**src/rtl/mm_result_drain_pkg.sv**
```systemverilog
// Shared definitions for the matmul result drain: default geometry, drain FSM states
// and counter-width helpers.
package mm_result_drain_pkg;

  localparam int unsigned DRAIN_LANES      = 2;
  localparam int unsigned DRAIN_LANE_WIDTH = 64;
  localparam int unsigned DRAIN_WORD_WIDTH = 16;
  localparam int unsigned WORDS_PER_LANE   = DRAIN_LANE_WIDTH / DRAIN_WORD_WIDTH;

  typedef enum logic {
    IDLE  = 1'b0,
    DRAIN = 1'b1
  } drain_state_t;

  // Counters are always at least one bit wide, even for a single lane or word.
  function automatic int unsigned lane_cnt_w(input int unsigned lanes);
    return (lanes > 1) ? $clog2(lanes) : 1;
  endfunction

  function automatic int unsigned word_cnt_w(input int unsigned lane_width,
                                             input int unsigned word_width);
    int unsigned words;
    words = lane_width / word_width;
    return (words > 1) ? $clog2(words) : 1;
  endfunction

endpackage

```
**src/rtl/mm_result_drain_if.sv**
```systemverilog
// Capture-side and stream-side signals of the result drain; slave is the drain's view,
// master the view of the producer/consumer environment.
interface mm_result_drain_if
  import mm_result_drain_pkg::*;
#(
  parameter int unsigned LANES      = DRAIN_LANES,
  parameter int unsigned LANE_WIDTH = DRAIN_LANE_WIDTH,
  parameter int unsigned WORD_WIDTH = DRAIN_WORD_WIDTH
) ();

  localparam int unsigned LANE_CW = lane_cnt_w(LANES);

  logic                  in_valid;
  logic [LANE_WIDTH-1:0] in_data [LANES];
  logic                  in_ready;
  logic                  out_valid;
  logic                  out_ready;
  logic [WORD_WIDTH-1:0] out_data;
  logic [LANE_CW-1:0]    out_lane;
  logic                  out_last;
  logic                  block_done;
  logic                  overflow;

  modport slave (
    input  in_valid, in_data, out_ready,
    output in_ready, out_valid, out_data, out_lane, out_last, block_done, overflow
  );

  modport master (
    output in_valid, in_data, out_ready,
    input  in_ready, out_valid, out_data, out_lane, out_last, block_done, overflow
  );

endinterface

```
**src/rtl/mm_drain_bank.sv**
```systemverilog
// One ping-pong bank: captures a whole result block in one cycle and exposes a
// word-select read mux over it.
module mm_drain_bank
  import mm_result_drain_pkg::*;
#(
  parameter int unsigned LANES      = DRAIN_LANES,
  parameter int unsigned LANE_WIDTH = DRAIN_LANE_WIDTH,
  parameter int unsigned WORD_WIDTH = DRAIN_WORD_WIDTH,
  localparam int unsigned LANE_CW   = lane_cnt_w(LANES),
  localparam int unsigned WORD_CW   = word_cnt_w(LANE_WIDTH, WORD_WIDTH)
) (
  input  logic                  clk_i,
  input  logic                  we_i,
  input  logic [LANE_WIDTH-1:0] wdata_i [LANES],
  input  logic [LANE_CW-1:0]    lane_sel_i,
  input  logic [WORD_CW-1:0]    word_sel_i,
  output logic [WORD_WIDTH-1:0] rd_word_c_o
);

  logic [LANE_WIDTH-1:0] mem_q [LANES];

  // Data storage carries no reset; validity lives in the owner's full flags.
  always_ff @(posedge clk_i) begin
    if (we_i) begin
      mem_q <= wdata_i;
    end
  end

  always_comb begin
    rd_word_c_o = mem_q[lane_sel_i][32'(word_sel_i) * WORD_WIDTH +: WORD_WIDTH];
  end

endmodule

```
**src/rtl/mm_result_drain.sv**
```systemverilog
// Result drain: captures matmul output blocks into a two-bank ping-pong store and
// streams them out word by word, LSB word and lane 0 first.
module mm_result_drain
  import mm_result_drain_pkg::*;
#(
  parameter int unsigned LANES      = DRAIN_LANES,
  parameter int unsigned LANE_WIDTH = DRAIN_LANE_WIDTH,
  parameter int unsigned WORD_WIDTH = DRAIN_WORD_WIDTH
) (
  input logic              clk,
  input logic              rst,
  mm_result_drain_if.slave bus
);

  localparam int unsigned WPL     = LANE_WIDTH / WORD_WIDTH;
  localparam int unsigned LANE_CW = lane_cnt_w(LANES);
  localparam int unsigned WORD_CW = word_cnt_w(LANE_WIDTH, WORD_WIDTH);
  localparam logic [LANE_CW-1:0] LANE_MAX = LANE_CW'(LANES - 1);
  localparam logic [WORD_CW-1:0] WORD_MAX = WORD_CW'(WPL - 1);

  if ((LANE_WIDTH % WORD_WIDTH) != 0) begin : g_bad_word_width
    $error("mm_result_drain: LANE_WIDTH must be an integer multiple of WORD_WIDTH");
  end

  drain_state_t       state_q, state_d;
  logic [1:0]         full_q, full_d;
  logic               wr_sel_q, wr_sel_d;
  logic               rd_sel_q, rd_sel_d;
  logic [WORD_CW-1:0] word_cnt_q, word_cnt_d;
  logic [LANE_CW-1:0] lane_cnt_q, lane_cnt_d;
  logic               overflow_q, overflow_d;
  logic               block_done_q, block_done_d;

  logic                  cap_c, drop_c, hs_c, last_c, in_ready_c;
  logic [1:0]            bank_we_c;
  logic [WORD_WIDTH-1:0] rd_word_c [2];

  // Readiness comes only from registered flags, so a bank freed this cycle is not reusable yet.
  assign in_ready_c = ~&full_q;
  assign cap_c      = bus.in_valid && in_ready_c;
  assign drop_c     = bus.in_valid && !in_ready_c;
  assign hs_c       = (state_q == DRAIN) && bus.out_ready;
  assign last_c     = (lane_cnt_q == LANE_MAX) && (word_cnt_q == WORD_MAX);

  for (genvar b = 0; b < 2; b++) begin : g_bank
    assign bank_we_c[b] = cap_c && (wr_sel_q == 1'(b));

    mm_drain_bank #(
      .LANES      (LANES),
      .LANE_WIDTH (LANE_WIDTH),
      .WORD_WIDTH (WORD_WIDTH)
    ) u_bank (
      .clk_i       (clk),
      .we_i        (bank_we_c[b]),
      .wdata_i     (bus.in_data),
      .lane_sel_i  (lane_cnt_q),
      .word_sel_i  (word_cnt_q),
      .rd_word_c_o (rd_word_c[b])
    );
  end

  always_ff @(posedge clk) begin
    if (rst) begin
      state_q      <= IDLE;
      full_q       <= '0;
      wr_sel_q     <= 1'b0;
      rd_sel_q     <= 1'b0;
      word_cnt_q   <= '0;
      lane_cnt_q   <= '0;
      overflow_q   <= 1'b0;
      block_done_q <= 1'b0;
    end else begin
      state_q      <= state_d;
      full_q       <= full_d;
      wr_sel_q     <= wr_sel_d;
      rd_sel_q     <= rd_sel_d;
      word_cnt_q   <= word_cnt_d;
      lane_cnt_q   <= lane_cnt_d;
      overflow_q   <= overflow_d;
      block_done_q <= block_done_d;
    end
  end

  always_comb begin
    state_d      = state_q;
    full_d       = full_q;
    wr_sel_d     = wr_sel_q;
    rd_sel_d     = rd_sel_q;
    word_cnt_d   = word_cnt_q;
    lane_cnt_d   = lane_cnt_q;
    overflow_d   = overflow_q || drop_c;
    block_done_d = 1'b0;

    if (cap_c) begin
      full_d[wr_sel_q] = 1'b1;
      wr_sel_d         = ~wr_sel_q;
    end

    if (hs_c) begin
      if (last_c) begin
        full_d[rd_sel_q] = 1'b0;
        rd_sel_d         = ~rd_sel_q;
        word_cnt_d       = '0;
        lane_cnt_d       = '0;
        block_done_d     = 1'b1;
      end else if (word_cnt_q == WORD_MAX) begin
        word_cnt_d = '0;
        lane_cnt_d = lane_cnt_q + LANE_CW'(1);
      end else begin
        word_cnt_d = word_cnt_q + WORD_CW'(1);
      end
    end

    // Looking at next-cycle fullness gives capture+1 latency and no bubble between blocks.
    unique case (state_q)
      IDLE: begin
        if (full_d[rd_sel_q]) state_d = DRAIN;
      end
      DRAIN: begin
        if (hs_c && last_c) state_d = full_d[~rd_sel_q] ? DRAIN : IDLE;
      end
      default: state_d = IDLE;
    endcase
  end

  assign bus.in_ready   = in_ready_c;
  assign bus.out_valid  = (state_q == DRAIN);
  assign bus.out_data   = (state_q == DRAIN) ? rd_word_c[rd_sel_q] : '0;
  assign bus.out_lane   = lane_cnt_q;
  assign bus.out_last   = (state_q == DRAIN) && last_c;
  assign bus.block_done = block_done_q;
  assign bus.overflow   = overflow_q;

endmodule
```
**src/flat_wrapper.sv**
```systemverilog
// flat-port wrapper written by rule: the top's interface ports become plain ports
module mm_result_drain_flat import mm_result_drain_pkg::*;
#(
  parameter int unsigned LANES      = DRAIN_LANES,
  parameter int unsigned LANE_WIDTH = DRAIN_LANE_WIDTH,
  parameter int unsigned WORD_WIDTH = DRAIN_WORD_WIDTH
)
  (clk, rst, bus_in_valid, bus_in_data, bus_out_ready, bus_in_ready, bus_out_valid, bus_out_data, bus_out_lane, bus_out_last, bus_block_done, bus_overflow);
  mm_result_drain_if #(.LANES(LANES), .LANE_WIDTH(LANE_WIDTH), .WORD_WIDTH(WORD_WIDTH)) bus_i ();
  input logic clk;
  input logic rst;
  input wire logic [$bits(bus_i.in_valid)-1:0] bus_in_valid;
  input wire logic [$bits(bus_i.in_data)-1:0] bus_in_data;
  input wire logic [$bits(bus_i.out_ready)-1:0] bus_out_ready;
  output wire logic [$bits(bus_i.in_ready)-1:0] bus_in_ready;
  output wire logic [$bits(bus_i.out_valid)-1:0] bus_out_valid;
  output wire logic [$bits(bus_i.out_data)-1:0] bus_out_data;
  output wire logic [$bits(bus_i.out_lane)-1:0] bus_out_lane;
  output wire logic [$bits(bus_i.out_last)-1:0] bus_out_last;
  output wire logic [$bits(bus_i.block_done)-1:0] bus_block_done;
  output wire logic [$bits(bus_i.overflow)-1:0] bus_overflow;
  assign bus_i.in_valid = bus_in_valid;
  assign bus_i.in_data = {>>{bus_in_data}};
  assign bus_i.out_ready = bus_out_ready;
  assign bus_in_ready = bus_i.in_ready;
  assign bus_out_valid = bus_i.out_valid;
  assign bus_out_data = bus_i.out_data;
  assign bus_out_lane = bus_i.out_lane;
  assign bus_out_last = bus_i.out_last;
  assign bus_block_done = bus_i.block_done;
  assign bus_overflow = bus_i.overflow;
  mm_result_drain #(.LANES(LANES), .LANE_WIDTH(LANE_WIDTH), .WORD_WIDTH(WORD_WIDTH)) u_core (.clk(clk), .rst(rst), .bus(bus_i));
endmodule
```
**config.mk**
```make
export PLATFORM = asap7
export DESIGN_NAME = mm_result_drain_flat
export DESIGN_NICKNAME = d
export VERILOG_FILES = /design/src/rtl/mm_result_drain_pkg.sv /design/src/rtl/mm_result_drain_if.sv /design/src/rtl/mm_drain_bank.sv /design/src/rtl/mm_result_drain.sv /design/src/flat_wrapper.sv
export SDC_FILE = /design/constraint.sdc
export NUM_CORES = 1
export LEC_CHECK = 0
export BUFFER_PORTS_ARGS = -buffer_cell BUFx2_ASAP7_75t_R
export CELL_PAD_IN_SITES_DETAIL_PLACEMENT = 0
export CELL_PAD_IN_SITES_GLOBAL_PLACEMENT = 1
export CORE_MARGIN = 1.2
export CORE_UTILIZATION = 42
export CORNER = BC
export CTS_BUF_LIST = BUFx8_ASAP7_75t_R BUFx16f_ASAP7_75t_R
export DETAILED_ROUTE_END_ITERATION = 12
export PLACE_DENSITY_LB_ADDON = 0.1
export RECOVER_POWER = 100
export SYNTH_ARGS = -nofsm -noshare
export SYNTH_HDL_FRONTEND = slang
export SYNTH_SLANG_ARGS = --single-unit
```
**constraint.sdc**
```tcl
# times in ps, capacitances in fF
create_clock -name clk -period 180 [get_ports clk]
set_input_delay 36 -clock clk [delete_from_list [all_inputs] [get_ports clk]]
set_output_delay 36 -clock clk [all_outputs]
set_load 3 [all_outputs]
```
==> run metrics, run 1 <==
final period utilization 1.66; post-route ant nets 0; post-layout util 0.529; wirelength, routed 5130 um; grt peak-use layer M2; Syn Nets 1543; Final Skew 3.55 ps; global routing usage on M2 0.294; vias 14200; DIE AREA 533 um^2; unrepaired setup endpoints after global routing yes; Cell Rows 76; overall die width 23.1 um; Core Area 423 um^2; minimum clock period 300 ps; sequential cell area fraction in the yosys report 0.432; DRT Pass-1 Iters 6; Die Y 23.1 um; Slew Viols, Final 0; H-tree levels 2; Initial Utilization 0.424; placed wire-length estimate 3700 um; PwrDens 30800 nW/um^2; GR Layer Usage M3 0.205; Synth top area share 0.432; Routed M3 length 2240 um; top post-synthesis cells by area DFFHQNx1, AO21x1, NOR2x1; Fillers 2335; io pins 154; Syn. warnings 1; cts bufs inserted 34; Worst Path Required 144 ps; M4 routed WL 405 um; synthesized instance count 1411; setup violators final 87; vias per cell 7.19; Remaining Overflow, GRT 0; clk sink count 266; CTS Root Cell BUFx8; global-route wire length before repair 7420 um; worst setup margin -120 ps; area leader, netlist DFFHQNx1; CTS tree done; failing checks setup timing; largest net degree at the start of global routing 41; # nets final 1940; Synth cell types 26; Avg Inst Size Synth 0.127 um^2; CP max FO 7; worst skew pair latency 63 ps; hold_ws 2.71 ps; layout cell share with drive strength beyond 1 0.385; status finished with violations; Cells after DPL 1697; Worst-Margin Slew 96.6 ps; setup TNS -2468 ps; VDD IR max 10200 uV; GPL Wtd Cong 0.581; Worst-path clk slew 13 ps; Post-Syn Area 180 um^2; Starting DRT DRC Count 392; # diodes 0; critical path start-end classification flop to output port; Routed M2 length 2320 um; slew margin rel. 0.698; GR Util All Layers 0.113; Area Growth Syn to Fin 24.6%; vias in the first global route 12500; Startpoint Class flop; Clock Path Buffers 3; Max Cap Violations 0; Leakage 143 nW; Hold Path Class input pin to flop; wire per inst 2.59 um; Finished Layout Cells 1980; FMAX 3340 MHz; pre-CTS setup slack -50.9 ps; IO Port Bufs 153; endpoints failing hold 0; # DRC 0; Worst EP arrival 264 ps; CP endpoint kind output port; #FFs+latches synth 266; M4 GRT Util 0.0266
[repair_timing]
action,CTS,global route
pin swaps,1,20
cloned,0,1
setup endpoints to repair,24,25
setup buffers,7,0
endpoints found under the hold margin,260,0
hold buffers,221,0
resized for setup,39,38
[cells in the mapped netlist]
cell type and n:
BUFx3 29, AND2x2 6, OR4x1 1, DFFHQNx1 266, OR3x1 1, INVx2 3, AO221x1 32, NOR2x1 164
AO21x1 290, AND3x1 131, OA31x2 1, BUFx12f 3, NAND2x1 97, OA211x2 66, BUFx6f 14, BUFx2 75
AO222x2 1, OAI21x1 4, OA221x2 16, NOR2x2 1, XNOR2x2 2, OR2x2 2, BUFx4f 2, OA21x2 66
OR5x1 1, INVx1 137
[flip-flops by register name, summed over array words and instances (netlist names)]
signal                      cells
u_core.bus.block_done           1
u_core.wr_sel_q                 1
u_core.bus.out_lane             1
u_core.word_cnt_q               2
u_core.g_bank.u_bank.mem_q    256
u_core.full_q                   2
u_core.bus.out_valid            1
u_core.rd_sel_q                 1
u_core.bus.overflow             1
[logic make-up after synthesis]
| kind of cell | Yosys count | share of synthesized area |
|---|---|---|
| AOI/OAI and AO/OA | 476 | 0.273 |
| xor gates and xnor gates | 2 | 0.00179 |
| and+or+nand+nor | 404 | 0.197 |
| buffers and inverters | 263 | 0.0959 |
| DFF | 266 | 0.432 |
[final cells by class]
cell class	instances	area [um^2]	share of cell area
Multi-Input combinational cell	882	85.1	0.380
Sequential cell	266	77.6	0.347
Clock inverter	12	0.569	0.00254
Timing Repair Buffer	484	42.2	0.188
Tap cell	152	4.43	0.0198
Clock buffer	44	7.70	0.0344
Inverter	140	6.23	0.0278
[path summary, 6_finish.rpt]
| path | from | end | slack [ps] | cells after the start |
|---|---|---|---|---|
| min | rst | u_core.wr_sel_q | 3 | 4 |
| max reg2reg | u_core.bus.out_lane | u_core.bus.out_valid | -14 | 6 |
| min reg2reg | u_core.g_bank[0].u_bank.mem_q[29] | u_core.g_bank[0].u_bank.mem_q[29] | 45 | 2 |
| max | u_core.bus.out_lane | bus_out_data[5] | -120 | 7 |
[per-stage QoR]
stage	power, mW	area, um^2
CTS	6.90	223
global route	7.08	224
floorplan	4.52	180
global placement	4.87	196
detailed placement	4.87	196
finish	6.90	224
[worst max-delay path, cell delays in order, from the launching register on]
cell and delay (ps):
DFFHQNx3 57, BUFx12f 18, BUFx12f 16, NOR2x2 8, AO21x1 20, AO221x1 28
OA221x2 31, BUFx6f 14
[layout by cell type (no fill, tap or decap), types with 2 or more instances in the layout]
cell and count:
AO221x1 31, AND3x1 131, XNOR2x2 2, NOR2x1 161, AND2x2 6, BUFx3 56, BUFx4f 4, OA221x2 16
BUFx6f 42, NOR2x2 4, INVx2 3, DFFHQNx1 264, BUFx8 44, INVx1 147, OA21x2 66, NAND2x2 2
OA211x2 66, DFFHQNx3 2, NAND2x1 95, BUFx2 366, OR2x2 2, BUFx12f 14, AO21x1 289, OAI21x1 4
[layer usage]
layer  vias to the layer above  share of wire
M1                        5561              -
M2                        7790           0.45
M3                         735           0.44
M4                         153          0.079
M5                           0          0.032
M6                           0              0
M7                           -              0
[power breakdown]
| group | total [mW] | internal, mW | switching (mW) |
|---|---|---|---|
| combinational | 1.76 | 0.967 | 0.791 |
| sequential | 3.20 | 2.92 | 0.283 |
| clock | 1.94 | 1.12 | 0.827 |
| total | 6.90 | 5.00 | 1.90 |
No activity file was read; power rests on OpenSTA's default activity.
==> inputs of run 2 (changes only) <==
--- a/config.mk
+++ b/config.mk
@@ -9,12 +9,13 @@
 export CELL_PAD_IN_SITES_DETAIL_PLACEMENT = 0
 export CELL_PAD_IN_SITES_GLOBAL_PLACEMENT = 1
 export CORE_MARGIN = 1.2
-export CORE_UTILIZATION = 42
+export CORE_UTILIZATION = 47
 export CORNER = BC
 export CTS_BUF_LIST = BUFx8_ASAP7_75t_R BUFx16f_ASAP7_75t_R
 export DETAILED_ROUTE_END_ITERATION = 12
 export PLACE_DENSITY_LB_ADDON = 0.1
 export RECOVER_POWER = 100
+export SKIP_CTS_REPAIR_TIMING = 1
 export SYNTH_ARGS = -nofsm -noshare
 export SYNTH_HDL_FRONTEND = slang
 export SYNTH_SLANG_ARGS = --single-unit
==> constraint.sdc (replaced) <==
# times in ps, capacitances in fF
create_clock -name clk -period 284 [get_ports clk]
set_input_delay 56.8 -clock clk [delete_from_list [all_inputs] [get_ports clk]]
set_output_delay 56.8 -clock clk [all_outputs]
set_load 3 [all_outputs]
==> run 2 against run 1 <==
Against the previous run:
- the run still ends with setup timing unresolved
- worst setup slack better by 69 ps
- register-to-register slack gained 52 ps
- sequential share of layout area increased by 3.6 points
- via count shrank 6.0%
- global-route usage rose by 0.14 points
- final area down 9.3%
- critical path type unchanged
- critical endpoint is now bus_out_data[8]
==> run metrics, run 2 (synthesis gave the netlist of run 1 again) <==
worst setup margin -51.0 ps (was -120 ps); Hold Path Class input pin to flop (unchanged); max incr delay on CP 57 ps (about the same); Area Growth Syn to Fin 13.0% (was 24.6%); minimum clock period 335 ps; Final Skew 5.56 ps (was 3.55 ps); # DRC 0 (unchanged); VDD IR max 6650 uV (was 10200 uV); Cell Rows 71 (was 76); cts bufs inserted 31 (was 34); overall die width 21.9 um (was 23.1 um); CP endpoint kind output port (unchanged); M4 routed WL 521 um (was 405 um); Worst-path clk slew 13 ps (about the same); DRT Pass-1 Iters 5 (was 6); Remaining Overflow, GRT 0 (unchanged); H-tree levels 1 (was 2); post-layout util 0.543 (was 0.529); Max Cap Violations 0 (unchanged); largest net degree at the start of global routing 75 (was 41); flop2flop setup slack 38 ps (was -14 ps); critical path start-end classification flop to output port (unchanged); startpoint of the worst hold path bus_in_data[43] (was rst); # nets final 1665 (was 1940); failing checks setup timing (unchanged); Startpoint Class flop (unchanged); global-route wire length before repair 6810 um (was 7420 um); final period utilization 1.18; CTS Root Cell BUFx8 (unchanged); clk sink count 266 (unchanged); GR Util All Layers 0.114 (was 0.113); CP max FO 44 (was 7); area of the multi-input gates 86.2 um^2 (was 85.1 um^2); Leakage 128 nW (was 143 nW); reg2reg start u_core.full_q[1] (was u_core.bus.out_lane); Top Layer Used M5 (unchanged); wire per inst 2.89 um (was 2.59 um); Initial Utilization 0.481 (was 0.424); Worst R2R End u_core.g_bank[0].u_bank.mem_q[100] (was u_core.bus.out_valid); pre-CTS setup slack 14.9 ps (was -50.9 ps); Starting DRT DRC Count 433 (was 392); Seq. cell area 77.6 um^2 (about the same); worst path cell trace BUFx10 -> OA211x2 -> OA21x2 -> OA221x2 -> BUFx6f (was BUFx12f -> BUFx12f -> NOR2x2 -> AO21x1 -> AO221x1 -> OA221x2 -> BUFx6f); io pins 154 (unchanged); Clock Path Buffers 3 (unchanged); vias 13400 (was 14200); total power 4.24 mW (was 6.90 mW); Cells after DPL 1623 (was 1697); layout cell share with drive strength beyond 1 0.287 (was 0.385); CTS tree done (unchanged); Routed M2 length 2120 um (was 2320 um); PwrDens 20900 nW/um^2 (was 30800 nW/um^2); hold_ws 4.26 ps (was 2.71 ps); status finished with violations (unchanged); Core Area 374 um^2 (was 423 um^2); IO Port Bufs 153 (unchanged); R2R cell count 5 (was 6); setup violators final 16 (was 87); commonest non-fill, non-tap cell in the layout AO21x1 (was BUFx2); unrepaired setup endpoints after global routing yes (unchanged); Die Y 21.9 um (was 23.1 um); vias per cell 7.88 (was 7.19); post-route ant nets 0 (unchanged); most frequent cells in the layout AO21x1, DFFHQNx1, NOR2x1, BUFx2, INVx1 (was BUFx2, AO21x1, DFFHQNx1, NOR2x1, INVx1); DIE AREA 482 um^2 (was 533 um^2); FMAX 2980 MHz; placed wire-length estimate 3320 um (was 3700 um); Routed M3 length 2120 um (was 2240 um); max reg flops 256 (unchanged); wirelength, routed 4910 um (was 5130 um); Finished Layout Cells 1698 (was 1980); GPL Wtd Cong 0.577 (was 0.581); slowest CP cell DFFHQNx3 (unchanged); Fillers 2059 (was 2335); vias in the first global route 11100 (was 12500); # diodes 0 (unchanged); slew margin rel. 0.310 (was 0.698); Slew Viols, Final 0 (unchanged); Biggest register u_core.g_bank.u_bank.mem_q (unchanged); Worst EP arrival 278 ps (was 264 ps); endpoints failing hold 0 (unchanged); worst skew pair latency 66 ps (was 63 ps); Worst Path Required 227 ps (was 144 ps); Worst-Margin Slew 221 ps (was 96.6 ps); biggest regs u_core.g_bank.u_bank.mem_q: 256 flops, u_core.full_q: 2 flops, u_core.word_cnt_q: 2 flops (unchanged); WHS Endpoint u_core.g_bank[1].u_bank.mem_q[43] (was u_core.wr_sel_q); Hold Path Cell Cnt 2 (was 4)
[run 2: changes by cell type in the layout (fill, tap and decap cells not counted), sizes merged]
cell,previous run,this run
NOR2,165,166
INV,152,155
BUF,528,252
[run 2: critical path, delay by kind of cell, from the launching register on]
kind / cells / cell delay [ps]
compound gates: 3 / 90
flops: 1 / 57
buf+inv: 2 / 40
[run 2: where the power goes]
| part | internal [mW] | switching, mW |
|---|---|---|
| registers | 1.85 | 0.180 |
| logic | 0.537 | 0.479 |
| clock network | 0.677 | 0.522 |
| total | 3.06 | 1.18 |
[run 2: metrics by stage]
stage	setup TNS [ps]	instance area, um^2
5_1_grt	-670	203
3_3_place_gp	0	189
3_5_place_dp	0	189
4_1_cts	-764	197
2_1_floorplan	0	180
6_report	-636	203
[run 2: area by class of cell]
| class | count | share of cell area |
|---|---|---|
| clock buffer | 42 | 0.0362 |
| clock inverter | 14 | 0.00345 |
| inverter | 140 | 0.0309 |
| multi-input combinational | 883 | 0.424 |
| sequential | 266 | 0.382 |
| tap | 142 | 0.0204 |
| timing repair buffer | 210 | 0.101 |
| timing repair inverter | 1 | 0.000718 |
[run 2: routing by layer]
layer,track usage,up-vias
M7,0,-
M5,0.0237,0
M1,-,5015
M2,0.301,7358
M6,0,0
M4,0.0313,142
M3,0.203,867
[run 2: worst max-delay path by stage]
stage                     cells after the start  slack [ps]              end                 start
after CTS                                     6         -56  bus_out_data[6]   u_core.bus.out_lane
after floorplan                               6          68  bus_out_data[0]   u_core.bus.out_lane
final                                         5         -51  bus_out_data[8]  u_core.word_cnt_q[0]
after detailed placement                      6          15  bus_out_data[6]   u_core.bus.out_lane
after global routing                          6         -45  bus_out_data[7]   u_core.bus.out_lane
after global placement                        6          16  bus_out_data[6]   u_core.bus.out_lane
==> inputs of run 3 (changes only) <==
--- a/config.mk
+++ b/config.mk
@@ -8,6 +8,7 @@
 export BUFFER_PORTS_ARGS = -buffer_cell BUFx2_ASAP7_75t_R
 export CELL_PAD_IN_SITES_DETAIL_PLACEMENT = 0
 export CELL_PAD_IN_SITES_GLOBAL_PLACEMENT = 1
+export CORE_ASPECT_RATIO = 1.5
 export CORE_MARGIN = 1.2
 export CORE_UTILIZATION = 47
 export CORNER = BC
==> run 3 against run 2 <==
Against the previous run:
- the flow still finishes with violations (setup timing)
- register-to-register slack better by 25 ps
- final area up 0.41%
- global-route usage up 0.36 points
- sequential share of layout area down 0.16 points
- worst hold slack worse by 2.1 ps
- worst setup slack better by 3.4 ps
- cell count up 0.82%
- via count down 1.7%
- clock power down 14%
- count of clock-buffer cells in the layout down 25
- first-iteration DRC count down 18%
- total power down 3.2%
- highest routed layer unchanged
==> run metrics, run 3 (synthesis gave the netlist of run 1 again) <==
status finished with violations (unchanged); failing checks setup timing (unchanged); final period utilization 1.17 (was 1.18); Max Cap Violations 0 (unchanged); Die Y 26.3 um (was 21.9 um); DRT Pass-1 Iters 5 (unchanged); vias per cell 7.69 (was 7.88); total power 4.11 mW (was 4.24 mW); # DRC 0 (unchanged); vias in the first global route 11300 (was 11100); CTS tree done (unchanged); CP endpoint kind output port (unchanged); biggest regs u_core.g_bank.u_bank.mem_q: 256 flops, u_core.full_q: 2 flops, u_core.word_cnt_q: 2 flops (unchanged); CP max FO 20 (was 44); H-tree levels 1 (unchanged); minimum clock period 332 ps (was 335 ps); FMAX 3020 MHz (was 2980 MHz); Fillers 2044 (was 2059); worst skew pair latency 64 ps (was 66 ps); Initial Utilization 0.476 (was 0.481); Slew Viols, Final 0 (unchanged); GR Util All Layers 0.118 (was 0.114); Remaining Overflow, GRT 0 (unchanged); Non-Filler Cell Area, Final 204 um^2 (was 203 um^2); startpoint of the worst hold path bus_in_data[0] (was bus_in_data[43]); Seq. cell area 77.6 um^2 (unchanged); Cell Rows 88 (was 71); DIE AREA 484 um^2 (was 482 um^2); reg2reg start u_core.full_q[1] (unchanged); overall die width 18.4 um (was 21.9 um); vias 13200 (was 13400); wire per inst 2.98 um (was 2.89 um); worst setup margin -47.6 ps (was -51.0 ps); Startpoint Class flop (unchanged); # diodes 0 (unchanged); Final Skew 5.31 ps (was 5.56 ps); flop2flop setup slack 63 ps (was 38 ps); Clock Path Buffers 3 (unchanged); max reg flops 256 (unchanged); Hold Path Cell Cnt 2 (unchanged); layout cell share with drive strength beyond 1 0.286 (was 0.287); Worst Path Required 227 ps (about the same); most frequent cells in the layout AO21x1, DFFHQNx1, NOR2x1, BUFx2, INVx1 (unchanged); commonest non-fill, non-tap cell in the layout AO21x1 (unchanged); wirelength, routed 5100 um (was 4910 um); Hold Path Class input pin to flop (unchanged); largest net degree at the start of global routing 62 (was 75); VDD IR max 11200 uV (was 6650 uV); PwrDens 20200 nW/um^2 (was 20900 nW/um^2); critical path start-end classification flop to output port (unchanged); Area Growth Syn to Fin 13.5% (was 13.0%); cts bufs inserted 15 (was 31); io pins 154 (unchanged); post-layout util 0.540 (was 0.543); clk sink count 266 (unchanged); Worst-path clk slew 21 ps (was 13 ps); unrepaired setup endpoints after global routing yes (unchanged); Post-DP Area 191 um^2 (was 189 um^2); WHS Endpoint u_core.g_bank[1].u_bank.mem_q[0] (was u_core.g_bank[1].u_bank.mem_q[43]); setup violators final 16 (unchanged); Worst-Margin Slew 172 ps (was 221 ps); # nets final 1661 (was 1665); slew margin rel. 0.462 (was 0.310); IO Port Bufs 153 (unchanged); CTS Root Cell BUFx8 (unchanged); R2R cell count 4 (was 5); GPL Wtd Cong 0.593 (was 0.577); area of the multi-input gates 86.4 um^2 (was 86.2 um^2); Starting DRT DRC Count 354 (was 433); post-route ant nets 0 (unchanged); Biggest register u_core.g_bank.u_bank.mem_q (unchanged); Worst R2R End u_core.g_bank[0].u_bank.mem_q[32] (was u_core.g_bank[0].u_bank.mem_q[100]); Leakage 130 nW (was 128 nW); Worst EP arrival 275 ps (was 278 ps); endpoints failing hold 0 (unchanged); pre-CTS setup slack 18.5 ps (was 14.9 ps); global-route wire length before repair 7010 um (was 6810 um); placed wire-length estimate 3670 um (was 3320 um); Core Area 377 um^2 (was 374 um^2)
==> run 3: cell types whose count changed in the layout (fill, tap and decap cells not counted), sizes merged <==
cell     previous run  this run
BUF               252       241
CKINVDC             0         1
INV               155       146
NOR2              166       165
==> run 3: final cells by class <==
type | instances | area share
multi-input cells | 882 | 0.424
flip-flops and latches | 266 | 0.381
repair buffers | 224 | 0.111
inverters | 140 | 0.0306
well taps | 176 | 0.0252
clock buffers | 17 | 0.0246
clock inverters | 7 | 0.00372
==> run 3: worst max-delay path by stage <==
stage	start	end	slack, ps
after global routing	u_core.word_cnt_q[0]	bus_out_data[4]	-49
after global placement	u_core.bus.out_lane	bus_out_data[13]	18
after detailed placement	u_core.bus.out_lane	bus_out_data[15]	18
after CTS	u_core.bus.out_lane	bus_out_data[15]	-51
after floorplan	u_core.bus.out_lane	bus_out_data[0]	68
final	u_core.word_cnt_q[0]	bus_out_data[4]	-48
==> run 3: per-layer routing <==
layer  global-route usage  routed length, um  up-vias
M1                      -                  -     4990
M2                  0.255               1830     7310
M3                  0.271               2770      766
M4                 0.0176                395       94
M5                 0.0198                106        0
M6                      0                  0        0
M7                      0                  0        -
==> run 3: critical path, stage by stage (launching register included) <==
cell and delay [ps]:
DFFHQNx3 54, BUFx6f 19, BUFx12f 15, NAND2x1 12
OA211x2 29, OA21x2 18, OA221x2 28, BUFx6f 14
==> run 3: where the power goes <==
| group | internal, mW | total [mW] | switching [mW] |
|---|---|---|---|
| Clock | 0.512 | 1.03 | 0.519 |
| Combinational | 0.553 | 1.06 | 0.504 |
| Sequential | 1.84 | 2.02 | 0.179 |
| Total | 2.91 | 4.11 | 1.20 |
==> run 3: metrics by stage <==
| step | instances | hold slack, ps | TNS, ps |
|---|---|---|---|
| floorplan | 1411 | 43.4 | 0 |
| global placement | 1663 | 44.2 | 0 |
| detailed placement | 1663 | 44.4 | 0 |
| CTS | 1687 | 3.78 | -768 |
| global route | 1712 | 0.00708 | -715 |
| finish | 1712 | 2.16 | -671 |
